$ cat config.mk
export PLATFORM = ihp-sg13g2
export DESIGN_NAME = dm_load_unit_flat
export DESIGN_NICKNAME = d
export VERILOG_FILES = /design/src/rtl/dm_load_if.sv /design/src/rtl/dm_load_unit.sv /design/src/flat_wrapper.sv
export SDC_FILE = /design/constraint.sdc
export NUM_CORES = 1
export LEC_CHECK = 0
export ABC_AREA = 0
export BUFFER_PORTS_ARGS = -buffer_cell sg13g2_buf_2
export CAP_MARGIN = 0
export CORE_AREA = 18 18 189 192
export DETAILED_ROUTE_END_ITERATION = 8
export DIE_AREA = 0 0 207 210
export PLACE_DENSITY = 0.4
export REMOVE_ABC_BUFFERS = 1
export SLEW_MARGIN = 20
export SYNTH_ARGS = -nofsm -noshare
export SYNTH_HDL_FRONTEND = slang
export SYNTH_SLANG_ARGS = --single-unit
$ cat constraint.sdc
create_clock -name clk -period 1.74 [get_ports clk]
set_input_delay 0.174 -clock clk [delete_from_list [all_inputs] [get_ports clk]]
set_output_delay 0.174 -clock clk [all_outputs]
set_load 0.005 [all_outputs]
$ cat src/rtl/dm_load_if.sv
// Load-unit bus bundle: pipeline request, data-memory read port and response channel.
interface dm_load_if;
  localparam int unsigned AW = 32;
  localparam int unsigned DW = 32;
  localparam int unsigned TW = 6;

  logic          req_valid;
  logic          req_ready;
  logic [AW-1:0] req_addr;
  logic [TW-1:0] req_type;
  logic          flush;
  logic          mem_rd_en;
  logic [AW-1:0] mem_addr;
  logic          mem_rvalid;
  logic [DW-1:0] mem_rdata;
  logic          resp_valid;
  logic          resp_ready;
  logic [DW-1:0] resp_data;
  logic          resp_exc;

  modport master (
    output req_valid, req_addr, req_type, flush, mem_rvalid, mem_rdata, resp_ready,
    input  req_ready, mem_rd_en, mem_addr, resp_valid, resp_data, resp_exc
  );

  modport slave (
    input  req_valid, req_addr, req_type, flush, mem_rvalid, mem_rdata, resp_ready,
    output req_ready, mem_rd_en, mem_addr, resp_valid, resp_data, resp_exc
  );
endinterface

$ cat src/rtl/dm_load_unit.sv
// Data-memory load unit: issues one word read per load, extracts/extends the result.
// Define DM_LOAD_ALIGN_CHECK_EN to flag misaligned LW/LH/LHU as AdEL without a memory read.
module dm_load_unit (
  input  logic      clk,
  input  logic      reset,
  dm_load_if.slave  bus
);
  localparam int unsigned AW = 32;
  localparam int unsigned DW = 32;
  localparam int unsigned TW = 6;

  localparam logic [TW-1:0] T_LW  = 6'b000110;
  localparam logic [TW-1:0] T_LH  = 6'b010001;
  localparam logic [TW-1:0] T_LHU = 6'b010010;
  localparam logic [TW-1:0] T_LB  = 6'b010101;
  localparam logic [TW-1:0] T_LBU = 6'b010110;

  typedef enum logic [1:0] {IDLE, WAIT_MEM, RESP} state_t;

  state_t        state, state_d;
  logic [AW-1:0] addr_q, addr_d;
  logic [TW-1:0] type_q, type_d;
  logic          rd_en_q, rd_en_d;
  logic          ready_q, ready_d;
  logic          resp_valid_q, resp_valid_d;
  logic [DW-1:0] data_q, data_d;
  logic          exc_q, exc_d;

  logic          misaligned_c;
  logic [7:0]    byte_c;
  logic [15:0]   half_c;
  logic [DW-1:0] extract_c;

`ifdef DM_LOAD_ALIGN_CHECK_EN
  always_comb begin
    misaligned_c = 1'b0;
    case (bus.req_type)
      T_LW:        misaligned_c = |bus.req_addr[1:0];
      T_LH, T_LHU: misaligned_c = bus.req_addr[0];
      default:     misaligned_c = 1'b0;
    endcase
  end
`else
  assign misaligned_c = 1'b0;
`endif

  // Lane selection uses the latched address; unknown types pass the raw word through.
  always_comb begin
    case (addr_q[1:0])
      2'd0:    byte_c = bus.mem_rdata[7:0];
      2'd1:    byte_c = bus.mem_rdata[15:8];
      2'd2:    byte_c = bus.mem_rdata[23:16];
      default: byte_c = bus.mem_rdata[31:24];
    endcase
    half_c = addr_q[1] ? bus.mem_rdata[31:16] : bus.mem_rdata[15:0];
    case (type_q)
      T_LW:    extract_c = bus.mem_rdata;
      T_LH:    extract_c = {{16{half_c[15]}}, half_c};
      T_LHU:   extract_c = {16'h0000, half_c};
      T_LB:    extract_c = {{24{byte_c[7]}}, byte_c};
      T_LBU:   extract_c = {24'h000000, byte_c};
      default: extract_c = bus.mem_rdata;
    endcase
  end

  // Next-state and next-output logic; flush dominates every state.
  always_comb begin
    state_d      = state;
    addr_d       = addr_q;
    type_d       = type_q;
    rd_en_d      = 1'b0;
    resp_valid_d = resp_valid_q;
    data_d       = data_q;
    exc_d        = exc_q;
    if (bus.flush) begin
      state_d      = IDLE;
      resp_valid_d = 1'b0;
      exc_d        = 1'b0;
    end else begin
      case (state)
        IDLE: begin
          if (bus.req_valid) begin
            addr_d = bus.req_addr;
            type_d = bus.req_type;
            if (misaligned_c) begin
              state_d      = RESP;
              resp_valid_d = 1'b1;
              data_d       = '0;
              exc_d        = 1'b1;
            end else begin
              state_d = WAIT_MEM;
              rd_en_d = 1'b1;
            end
          end
        end
        WAIT_MEM: begin
          if (bus.mem_rvalid) begin
            state_d      = RESP;
            resp_valid_d = 1'b1;
            data_d       = extract_c;
            exc_d        = 1'b0;
          end
        end
        RESP: begin
          if (bus.resp_ready) begin
            state_d      = IDLE;
            resp_valid_d = 1'b0;
            exc_d        = 1'b0;
          end
        end
        default: begin
          state_d      = IDLE;
          resp_valid_d = 1'b0;
          exc_d        = 1'b0;
        end
      endcase
    end
    ready_d = (state_d == IDLE);
  end

  always_ff @(posedge clk) begin
    if (reset) begin
      state        <= IDLE;
      addr_q       <= '0;
      type_q       <= '0;
      rd_en_q      <= 1'b0;
      ready_q      <= 1'b1;
      resp_valid_q <= 1'b0;
      data_q       <= '0;
      exc_q        <= 1'b0;
    end else begin
      state        <= state_d;
      addr_q       <= addr_d;
      type_q       <= type_d;
      rd_en_q      <= rd_en_d;
      ready_q      <= ready_d;
      resp_valid_q <= resp_valid_d;
      data_q       <= data_d;
      exc_q        <= exc_d;
    end
  end

  assign bus.req_ready  = ready_q;
  assign bus.mem_rd_en  = rd_en_q;
  assign bus.mem_addr   = {addr_q[AW-1:2], 2'b00};
  assign bus.resp_valid = resp_valid_q;
  assign bus.resp_data  = data_q;
  assign bus.resp_exc   = exc_q;
endmodule

$ cat src/flat_wrapper.sv
// flat-port wrapper written by rule: the top's interface ports become plain ports
module dm_load_unit_flat 
  (clk, reset, bus_req_valid, bus_req_addr, bus_req_type, bus_flush, bus_mem_rvalid, bus_mem_rdata, bus_resp_ready, bus_req_ready, bus_mem_rd_en, bus_mem_addr, bus_resp_valid, bus_resp_data, bus_resp_exc);
  dm_load_if bus_i ();
  input  logic clk;
  input  logic reset;
  input wire logic [$bits(bus_i.req_valid)-1:0] bus_req_valid;
  input wire logic [$bits(bus_i.req_addr)-1:0] bus_req_addr;
  input wire logic [$bits(bus_i.req_type)-1:0] bus_req_type;
  input wire logic [$bits(bus_i.flush)-1:0] bus_flush;
  input wire logic [$bits(bus_i.mem_rvalid)-1:0] bus_mem_rvalid;
  input wire logic [$bits(bus_i.mem_rdata)-1:0] bus_mem_rdata;
  input wire logic [$bits(bus_i.resp_ready)-1:0] bus_resp_ready;
  output wire logic [$bits(bus_i.req_ready)-1:0] bus_req_ready;
  output wire logic [$bits(bus_i.mem_rd_en)-1:0] bus_mem_rd_en;
  output wire logic [$bits(bus_i.mem_addr)-1:0] bus_mem_addr;
  output wire logic [$bits(bus_i.resp_valid)-1:0] bus_resp_valid;
  output wire logic [$bits(bus_i.resp_data)-1:0] bus_resp_data;
  output wire logic [$bits(bus_i.resp_exc)-1:0] bus_resp_exc;
  assign bus_i.req_valid = bus_req_valid;
  assign bus_i.req_addr = bus_req_addr;
  assign bus_i.req_type = bus_req_type;
  assign bus_i.flush = bus_flush;
  assign bus_i.mem_rvalid = bus_mem_rvalid;
  assign bus_i.mem_rdata = bus_mem_rdata;
  assign bus_i.resp_ready = bus_resp_ready;
  assign bus_req_ready = bus_i.req_ready;
  assign bus_mem_rd_en = bus_i.mem_rd_en;
  assign bus_mem_addr = bus_i.mem_addr;
  assign bus_resp_valid = bus_i.resp_valid;
  assign bus_resp_data = bus_i.resp_data;
  assign bus_resp_exc = bus_i.resp_exc;
  dm_load_unit u_core (.clk(clk), .reset(reset), .bus(bus_i));
endmodule
$ cat ihp-sg13g2_excerpts/config.mk
# Some lines of ihp-sg13g2/config.mk
# A value set with ?= is a default, which the design's own settings replace.
export DONT_USE_CELLS += \
sg13g2_lgcp_1 \
sg13g2_sighold \
sg13g2_slgcp_1 \
sg13g2_dfrbp_2
export CORE_MARGIN ?= 17.5
export PLACE_DENSITY ?= 0.65
export MIN_ROUTING_LAYER    ?= Metal2
export MAX_ROUTING_LAYER    ?= Metal5
$ cat ihp-sg13g2_excerpts/tech.lef
# Some lines of ihp-sg13g2/lef/sg13g2_tech.lef
LAYER Metal2
  TYPE ROUTING ;
  DIRECTION VERTICAL ;
  PITCH 0.48 ;
  WIDTH 0.20 ;
END Metal2
LAYER Metal3
  TYPE ROUTING ;
  DIRECTION HORIZONTAL ;
  PITCH 0.42 ;
  WIDTH 0.20 ;
END Metal3
LAYER Metal4
  TYPE ROUTING ;
  DIRECTION VERTICAL ;
  PITCH 0.48 ;
  WIDTH 0.20 ;
END Metal4
LAYER Metal5
  TYPE ROUTING ;
  DIRECTION HORIZONTAL ;
  PITCH 0.42 ;
  WIDTH 0.20 ;
END Metal5
# Some lines of ihp-sg13g2/lef/sg13g2_stdcell.lef
SITE CoreSite
  CLASS CORE ;
  SIZE 0.48 BY 3.78 ;
END CoreSite
$ cat ihp-sg13g2_excerpts/setRC.tcl
# Some lines of ihp-sg13g2/setRC.tcl
# Resistance in kohm and capacitance in pF, per um of wire. Final timing uses extracted values instead.
set_layer_rc -layer Metal2 -resistance 2.53519E-03 -capacitance 1.69121E-04
set_layer_rc -layer Metal3 -resistance 1.54329E-03 -capacitance 1.82832E-04
set_layer_rc -layer Metal4 -resistance 6.31424E-04 -capacitance 1.66454E-04
set_layer_rc -layer Metal5 -resistance 6.84051E-04 -capacitance 8.57431E-05
set_wire_rc -signal -resistance 2.07259E-03 -capacitance 1.73072E-04
set_wire_rc -clock -resistance 2.48603E-03 -capacitance 1.44812E-04
$ cat ihp-sg13g2_excerpts/cells.lib
/* Excerpt of the cell library that the flow read, with its values unchanged. It holds, for a
   selection of cell families, the type with the most total area after synthesis. Some cells of the
   worst setup path after layout are included. Some of that path's arcs have their delay table, with
   only the index points near the path's slews and loads. Where several tables fit an arc's edges,
   the slowest sets its delay; tables that set no delay on this path are left out. Everything else
   is left out. */
/* ihp-sg13g2/lib/sg13g2_stdcell_typ_1p20V_25C.lib */
library (sg13g2_stdcell_typ_1p20V_25C) {
  delay_model : table_lookup;
  capacitive_load_unit (1,pf);
  leakage_power_unit : "1pW";
  time_unit : "1ns";
  voltage_unit : "1V";
  nom_temperature : 25;
  nom_voltage : 1.2;
  operating_conditions (sg13g2_stdcell_typ_1p20V_25C) {
    process : 1;
    temperature : 25;
    voltage : 1.2;
  }
  lu_table_template (TIMING_DELAY_7x7ds1) {
    variable_1 : input_net_transition;
    variable_2 : total_output_net_capacitance;
  }
  cell (sg13g2_a221oi_1) {
    area : 14.5152;
    cell_leakage_power : 157.856;
    pin (Y) {
      direction : "output";
      function : "!((A1*A2)+(B1*B2)+C1)";
      timing () {
        related_pin : "B2";
        timing_sense : negative_unate;
        timing_type : combinational;
        when : "(A1 * !A2 * B1 * !C1)";
        cell_rise (TIMING_DELAY_7x7ds1) {
          index_1 ("0.0966, 0.174");
          index_2 ("0.001, 0.0234, 0.039");
          values ( \
            "0.136267, 0.33759, 0.475176", \
            "0.157489, 0.364341, 0.502094" \
          );
        }
      }
    }
    pin (A1) {
      direction : "input";
      capacitance : 0.00296655;
      rise_capacitance : 0.00294125;
      fall_capacitance : 0.00299185;
    }
    pin (A2) {
      direction : "input";
      capacitance : 0.00300247;
      rise_capacitance : 0.00305076;
      fall_capacitance : 0.00295419;
    }
    pin (B1) {
      direction : "input";
      capacitance : 0.00292453;
      rise_capacitance : 0.00291621;
      fall_capacitance : 0.00293285;
    }
    pin (B2) {
      direction : "input";
      capacitance : 0.00302059;
      rise_capacitance : 0.00308525;
      fall_capacitance : 0.00295594;
    }
    pin (C1) {
      direction : "input";
      capacitance : 0.0028559;
      rise_capacitance : 0.00293337;
      fall_capacitance : 0.00277843;
    }
  }
  cell (sg13g2_dfrbpq_1) {
    area : 48.9888;
    cell_leakage_power : 510.516;
    pin (Q) {
      direction : "output";
      function : "IQ";
      timing () {
        related_pin : "CLK";
        timing_sense : non_unate;
        timing_type : rising_edge;
        cell_fall (TIMING_DELAY_7x7ds1) {
          index_1 ("0.0186, 0.0966");
          index_2 ("0.0234, 0.039");
          values ( \
            "0.209118, 0.243731", \
            "0.246853, 0.281603" \
          );
        }
      }
    }
    pin (CLK) {
      direction : "input";
      capacitance : 0.00276968;
      rise_capacitance : 0.00296935;
      fall_capacitance : 0.00253673;
    }
    pin (D) {
      direction : "input";
      capacitance : 0.00141962;
      rise_capacitance : 0.00140953;
      fall_capacitance : 0.00142972;
    }
    pin (RESET_B) {
      direction : "input";
      capacitance : 0.00508666;
      rise_capacitance : 0.00509659;
      fall_capacitance : 0.00507838;
    }
    ff (IQ,IQN) {
      clear : "RESET_B'";
      clocked_on : "CLK";
      next_state : "D";
    }
  }
  cell (sg13g2_mux2_1) {
    area : 18.144;
    pin (X) {
      direction : "output";
      function : "(!S*A0)+(S*A1)";
      timing () {
        related_pin : "S";
        timing_sense : negative_unate;
        timing_type : combinational;
        when : "(A0 * !A1)";
        cell_rise (TIMING_DELAY_7x7ds1) {
          index_1 ("0.0186, 0.0966");
          index_2 ("0.001, 0.0234, 0.039");
          values ( \
            "0.115562, 0.184804, 0.228487", \
            "0.148863, 0.218209, 0.261906" \
          );
        }
      }
    }
    pin (A0) {
      direction : "input";
      capacitance : 0.00278055;
      rise_capacitance : 0.00282301;
      fall_capacitance : 0.00273808;
    }
    pin (A1) {
      direction : "input";
      capacitance : 0.00288461;
      rise_capacitance : 0.0029269;
      fall_capacitance : 0.00284232;
    }
    pin (S) {
      direction : "input";
      capacitance : 0.00505031;
      rise_capacitance : 0.00509659;
      fall_capacitance : 0.00500403;
    }
  }
  cell (sg13g2_nand2_1) {
    area : 7.2576;
    cell_leakage_power : 81.2456;
    pin (Y) {
      direction : "output";
      function : "!(A*B)";
    }
    pin (A) {
      direction : "input";
      capacitance : 0.00288593;
      rise_capacitance : 0.00292764;
      fall_capacitance : 0.00284422;
    }
    pin (B) {
      direction : "input";
      capacitance : 0.00297812;
      rise_capacitance : 0.00309603;
      fall_capacitance : 0.0028602;
    }
  }
  cell (sg13g2_o21ai_1) {
    area : 9.072;
    pin (Y) {
      direction : "output";
      function : "!((A1+A2)*B1)";
      timing () {
        related_pin : "A2";
        timing_sense : negative_unate;
        timing_type : combinational;
        cell_rise (TIMING_DELAY_7x7ds1) {
          index_1 ("0.0186, 0.0966, 0.174");
          index_2 ("0.0234, 0.039, 0.0648");
          values ( \
            "0.216364, 0.323736, 0.501108", \
            "0.251992, 0.359716, 0.537206", \
            "0.286795, 0.394957, 0.572486" \
          );
        }
      }
    }
    pin (A1) {
      direction : "input";
      capacitance : 0.00337155;
      rise_capacitance : 0.00346418;
      fall_capacitance : 0.00327892;
    }
    pin (A2) {
      direction : "input";
      capacitance : 0.0033406;
      rise_capacitance : 0.00352754;
      fall_capacitance : 0.00315366;
    }
    pin (B1) {
      direction : "input";
      capacitance : 0.00320963;
      rise_capacitance : 0.00329962;
      fall_capacitance : 0.00311964;
    }
  }
}
[After elaboration in Yosys (flattened, before gate mapping)]
Cells that the tools add are included.
Operators by class
  muxes and demuxes: 14
  reductions and logical operators: 8
  bitwise operators: 2
  equal/unequal tests: 10
Operator list (count)
  $pmux 32 s4: 1
  $eq 6x5->1 const B: 4
  $pmux 8 s3: 1
  $mux 16: 1
  $reduce_and 3->1: 3
  $mux 2: 4
  $logic_not 2->1: 3
  $pmux 1 s3: 2
  $pmux 2 s3: 1
  $eq 2x1->1 const B: 2
  $eq 2x2->1 const B: 2
  $mux 1: 4
  $ne 2x2->1 const B: 2
  $reduce_or 3->1: 1
  $not 1->1: 2
  $reduce_or 2->1: 1
Storage, ports and cells
  output and inout bits: 68
  input bits: 76
  logic and storage cells: 42
  flip-flop bits (word level): 76

[Longest topological paths before layout]
  depth after elaboration: 4
  gate-level depth with buffers: 7
  gate-level depth less buffers: 5

[Worst setup path before layout]
Ideal clock, no wire load.
  kind: reg2reg
  start: reg u_core.type_q[1]
  end: reg u_core.data_q[14], in the netlist u_core.bus.resp_data[14]
  library setup time: 0.138 ns
  period minus slack after synthesis: 1.026 ns
  cell stages (with the launch flop): 7
  path buffers: 1
  required time: 1.602 ns
  arrival time: 0.888 ns
  path slack: 0.714 ns
  cells stage by stage: dfrbpq_1 xnor2_1 nor3_2 buf_8 nand3_1 a21o_1 a221oi_1
On the way
  cells in the longest elaborated chain, start to end: 2
  elaborated cells on any way between the ends: 5
  those cells by class: eq/ne: 4; mux: 1
Ends and longest elaborated chain
  from (decl): line dm_load_unit.sv:22  | logic [TW-1:0] type_q, type_d;
  from (signal assigned): line dm_load_unit.sv:134  | type_q <= type_d;
  $eq 6x5->1: line dm_load_unit.sv:56  | case (type_q)
  $pmux 32 s4 (*): line dm_load_unit.sv:56
  to (signal assigned): line dm_load_unit.sv:138  | data_q <= data_d;
  to (decl): line dm_load_unit.sv:26  | logic [DW-1:0] data_q, data_d;
Every way passes the cells marked *; elsewhere a longest branch is shown, timed or not.
A chain may end at the register's enable or synchronous reset.

[Final worst setup path]
  start: reg u_core.addr_q[1]
  end: reg u_core.data_q[9], in the netlist u_core.bus.resp_data[9]
On the way
  cells in the longest elaborated chain, start to end: 3
  elaborated cells on any way between the ends: 6
  those cells by class: eq/ne: 2; mux: 3; reduce/logical: 1
Ends and longest elaborated chain
  from (decl): line dm_load_unit.sv:21  | logic [AW-1:0] addr_q, addr_d;
  from (signal assigned): line dm_load_unit.sv:133  | addr_q <= addr_d;
  $eq 2x2->1 (tied with other cells): line dm_load_unit.sv:49  | case (addr_q[1:0])
  $pmux 8 s3: line dm_load_unit.sv:49
  $pmux 32 s4 (*): line dm_load_unit.sv:56
Marked as above.

[Use of the excerpt's cells after synthesis]
Instances and area
  dfrbpq_1: count 75, area of all instances 3674.2 µm²
  nand2_1: count 102, area of all instances 740.3 µm²
  a221oi_1: count 34, area of all instances 493.5 µm²
  mux2_1: count 7, area of all instances 127.0 µm²
  o21ai_1: count 14, area of all instances 127.0 µm²
  other types (29): count 224, area of all instances 1990.4 µm²
  total: count 456, area of all instances 7152.3 µm²

[Worst setup path after layout, arc by arc]
Loads are pin plus wire capacitance. Wire resistance can move a delay away from a plain table lookup.
Launch
  kind: reg2reg
  clock arrival at the launching flip-flop: 0.2972 ns
Arc by arc
  dfrbpq_1: arc CLK -> Q, transitions rise -> fall, wire delay to the input 0.0000 ns, input slew 0.0272 ns, output load 0.0280 pF, arc delay 0.2232 ns
  mux2_1: arc S -> X, transitions fall -> rise, wire delay to the input 0.0003 ns, input slew 0.0913 ns, output load 0.0079 pF, arc delay 0.1678 ns
  inv_1: arc A -> Y, transitions rise -> fall, wire delay to the input 0.0000 ns, input slew 0.0485 ns, output load 0.0123 pF, arc delay 0.0589 ns
  o21ai_1: arc A2 -> Y, transitions fall -> rise, wire delay to the input 0.0001 ns, input slew 0.0486 ns, output load 0.0490 pF, arc delay 0.4059 ns
  a221oi_1: arc B1 -> Y, transitions rise -> fall, wire delay to the input 0.0006 ns, input slew 0.4992 ns, output load 0.0036 pF, arc delay 0.1680 ns
  a221oi_1: arc B2 -> Y, transitions fall -> rise, wire delay to the input 0.0000 ns, input slew 0.1442 ns, output load 0.0026 pF, arc delay 0.1642 ns
At the end point
  arrival time: 1.4863 ns
  required time: 1.8973 ns
  path slack: 0.4110 ns

==> results.yml <==
power_and_ir_drop:
  power_mw: 4.71
  max-vdd-ir-drop_uv: 6480
  leakagePower_nw: 1260
  power_density_nw_per_um2: 495
cells_and_area:
  final_common_cell: "buf_2"
  final_core_util: 0.328
  diodes: 0
  multi_input_area_sq_um: 2670
  final_cell_mix: "buf_2, nand2_1, dfrbpq_1, tiehi, a21oi_1"
  n_fill_cell: 1962
  final_layout_size_suffix_gt1_frac: 0.247
  area_growth_pct: 33.1
  seq_area_sq_um: 3670
  nets: 748
cts:
  post-cts-setup-buffers: 0
  clk_latency_ns: 0.30
  cts_tree: "built"
  cts_sinks: 75
  cts_resized: 0
  cts_hold_buf: 0
  clk_pin_slew_ns: 0.03
  clock_path_buffers: 2
  cts_root_buffer: "buf_8"
  htree_levels: 4
  cts_buffers: 17
synthesis:
  ys_seq_area_frac: 0.514
  synth_area_leaders: "dfrbpq_1, nand2_1, a221oi_1"
  yosysWarnings: 1
  synth-seq-cells: 75
  ys.flop_type: "dfrbpq_1"
  synth_top_area_cell: "dfrbpq_1"
  synth_area_sq_um: 7150
  syn_inst: 456
  avgSynthCellArea_sq_um: 15.7
  yosysTopAreaCellShare: 0.514
  synthDistinctLibCells: 34
die:
  tapcell.inserted: 0
  die_w_microns: 207
  initial_utilization: 0.247
  die_area_sq_um: 43500
  ios: 144
  rows: 45
  core-area_sq_um: 29000
  die_h_microns: 210
routing:
  wl_per_cell_microns: 27.1
  finalWirelength_microns: 18300
  ant_nets: 0
  routed_via_density: 5.14
  firstDrtPassIters: 4
  drcViolationCount: 0
  vias: 3470
  drt-initial-drc-count: 147
worst_setup_path:
  worst_ep_arrival_time_ns: 1.49
  crit_slowest_cell: "o21ai_1"
  r2r_slack_ns: 0.41
  r2r_end: "u_core.bus.resp_data[9]$_SDFFE_PP0P_"
  cp-start-kind: "flop"
  worstPathCellList: "mux2_1, inv_1, o21ai_1, a221oi_1, a221oi_1"
  slowest_delay_ns: 0.41
  path_class: "reg -> reg"
  cp-endpoint: "u_core.bus.resp_data[9]$_SDFFE_PP0P_"
  cp-startpoint: "u_core.addr_q[1]$_SDFFE_PP0P_"
  end_kind: "flop"
  reg2reg_from: "u_core.addr_q[1]$_SDFFE_PP0P_"
  path_max_fanout: 8
  crit_required_ns: 1.90
  cp_common_cell: "a221oi_1"
  rr_worst_depth: 5
timing:
  timing.setup.tns_ns: 0
  setup_viol_count_final: 0
  whs_ns: 0.0390
  setup_ws_ns: 0.411
  maxSlewHeadroom: 0.801
  skew_ns: 0.00360
  drv_fanout: 1
  hold_viol: 0
  period_needed_ns: 1.33
  fin_crit_sh: 0.764
  rsz0062_at_grt: "no"
  fmax_mhz: 752
  finalMaxSlewViolations: 0
  tightest_slew_ns: 0.499
global_route:
  gr-total-overflow: 0
  track_usage: 0.0572
  antenna_found_initial: 0
  grt_max_degree: 17
  grt_pass1_vias: 3907
  grt_pass1_wl_microns: 27300
min_path:
  hold_path.class: "in -> reg"
placed_design:
  place_ws_ns: 0.415
  dp_hpwl_microns: 14800
  globalplace.congestion: 0.559
  io_buffers: 140
status:
  violations: "fanout limit"
  outcome: "finished, violations left"
run:
  cap_viol_max_count: 0
## report_power, final
part	internal (mW)	total (mW)	switching [mW]
clock network	1.38	1.99	0.602
logic	0.130	0.292	0.162
registers	2.41	2.43	0.0229
total	3.92	4.71	0.787
## cell families after synthesis
logic type | count (synthesis) | share of synthesized area
AOI/OAI and AO/OA | 112 | 0.174
and+or+nand+nor | 154 | 0.172
buffers and inverters | 103 | 0.111
xor gates and xnor gates | 1 | 0.00203
other | 2 | 0.00203
muxes | 9 | 0.0259
DFF | 75 | 0.514
## worst max-delay path: cells and delay by family, from the launching register on
| family | cells | cell delay, ns |
|---|---|---|
| compound gates | 3 | 0.74 |
| flops | 1 | 0.22 |
| buf+inv | 1 | 0.06 |
| mux | 1 | 0.17 |
## area by class of cell
cell class | count | share of cell area
inverters | 36 | 0.0206
repair buffers | 188 | 0.172
clock inverters | 5 | 0.00286
clock buffers | 17 | 0.0787
flip-flops and latches | 75 | 0.386
tie cells | 78 | 0.0595
multi-input cells | 276 | 0.281
## synthesized netlist by cell type (2+ instances only)
| library cell | count |
|---|---|
| and2_1 | 2 |
| dfrbpq_1 | 75 |
| nand2b_1 | 8 |
| nand2_1 | 102 |
| nor3_1 | 8 |
| or2_1 | 3 |
| a21o_1 | 9 |
| a221oi_1 | 34 |
| nor4_1 | 2 |
| o21ai_1 | 14 |
| mux2_1 | 7 |
| buf_2 | 9 |
| nor2_1 | 17 |
| a21oi_1 | 53 |
| buf_4 | 4 |
| buf_8 | 4 |
| inv_1 | 36 |
| buf_1 | 50 |
| nand3_1 | 4 |
## layer usage
| layer | global-route usage | routed length (microns) | vias up |
|---|---|---|---|
| Metal1 | - | - | 1928 |
| Metal2 | 0.131 | 9140 | 1522 |
| Metal3 | 0.101 | 9020 | 20 |
| Metal4 | 0 | 140 | 0 |
| Metal5 | 0 | 0 | - |
## sequential cells by signal, indices dropped and copies added (netlist names)
name                   flops
u_core.bus.resp_data      32
u_core.bus.mem_rd_en       1
u_core.bus.req_ready       1
u_core.bus.resp_valid      1
u_core.type_q              6
u_core.state               2
u_core.addr_q             32
## through the flow
step	instances	instance area (sq um)
after floorplan	465	7110
after global placement	653	8740
after detailed placement	653	8740
after CTS	675	9520
after global routing	675	9520
final	675	9520
## worst min-delay path by stage
stage / from / endpoint / cells after the start
6_report: bus_req_addr[29] / u_core.addr_q[29]$_SDFFE_PP0P_ / 3
5_1_grt: bus_req_addr[7] / u_core.addr_q[7]$_SDFFE_PP0P_ / 3
4_1_cts: bus_req_addr[14] / u_core.addr_q[14]$_SDFFE_PP0P_ / 3
3_5_place_dp: u_core.addr_q[29]$_SDFFE_PP0P_ / u_core.addr_q[29]$_SDFFE_PP0P_ / 2
3_3_place_gp: u_core.addr_q[20]$_SDFFE_PP0P_ / u_core.addr_q[20]$_SDFFE_PP0P_ / 2
2_1_floorplan: reset / u_core.addr_q[0]$_SDFFE_PP0P_ / 1
(Power assumes the default switching activity.)
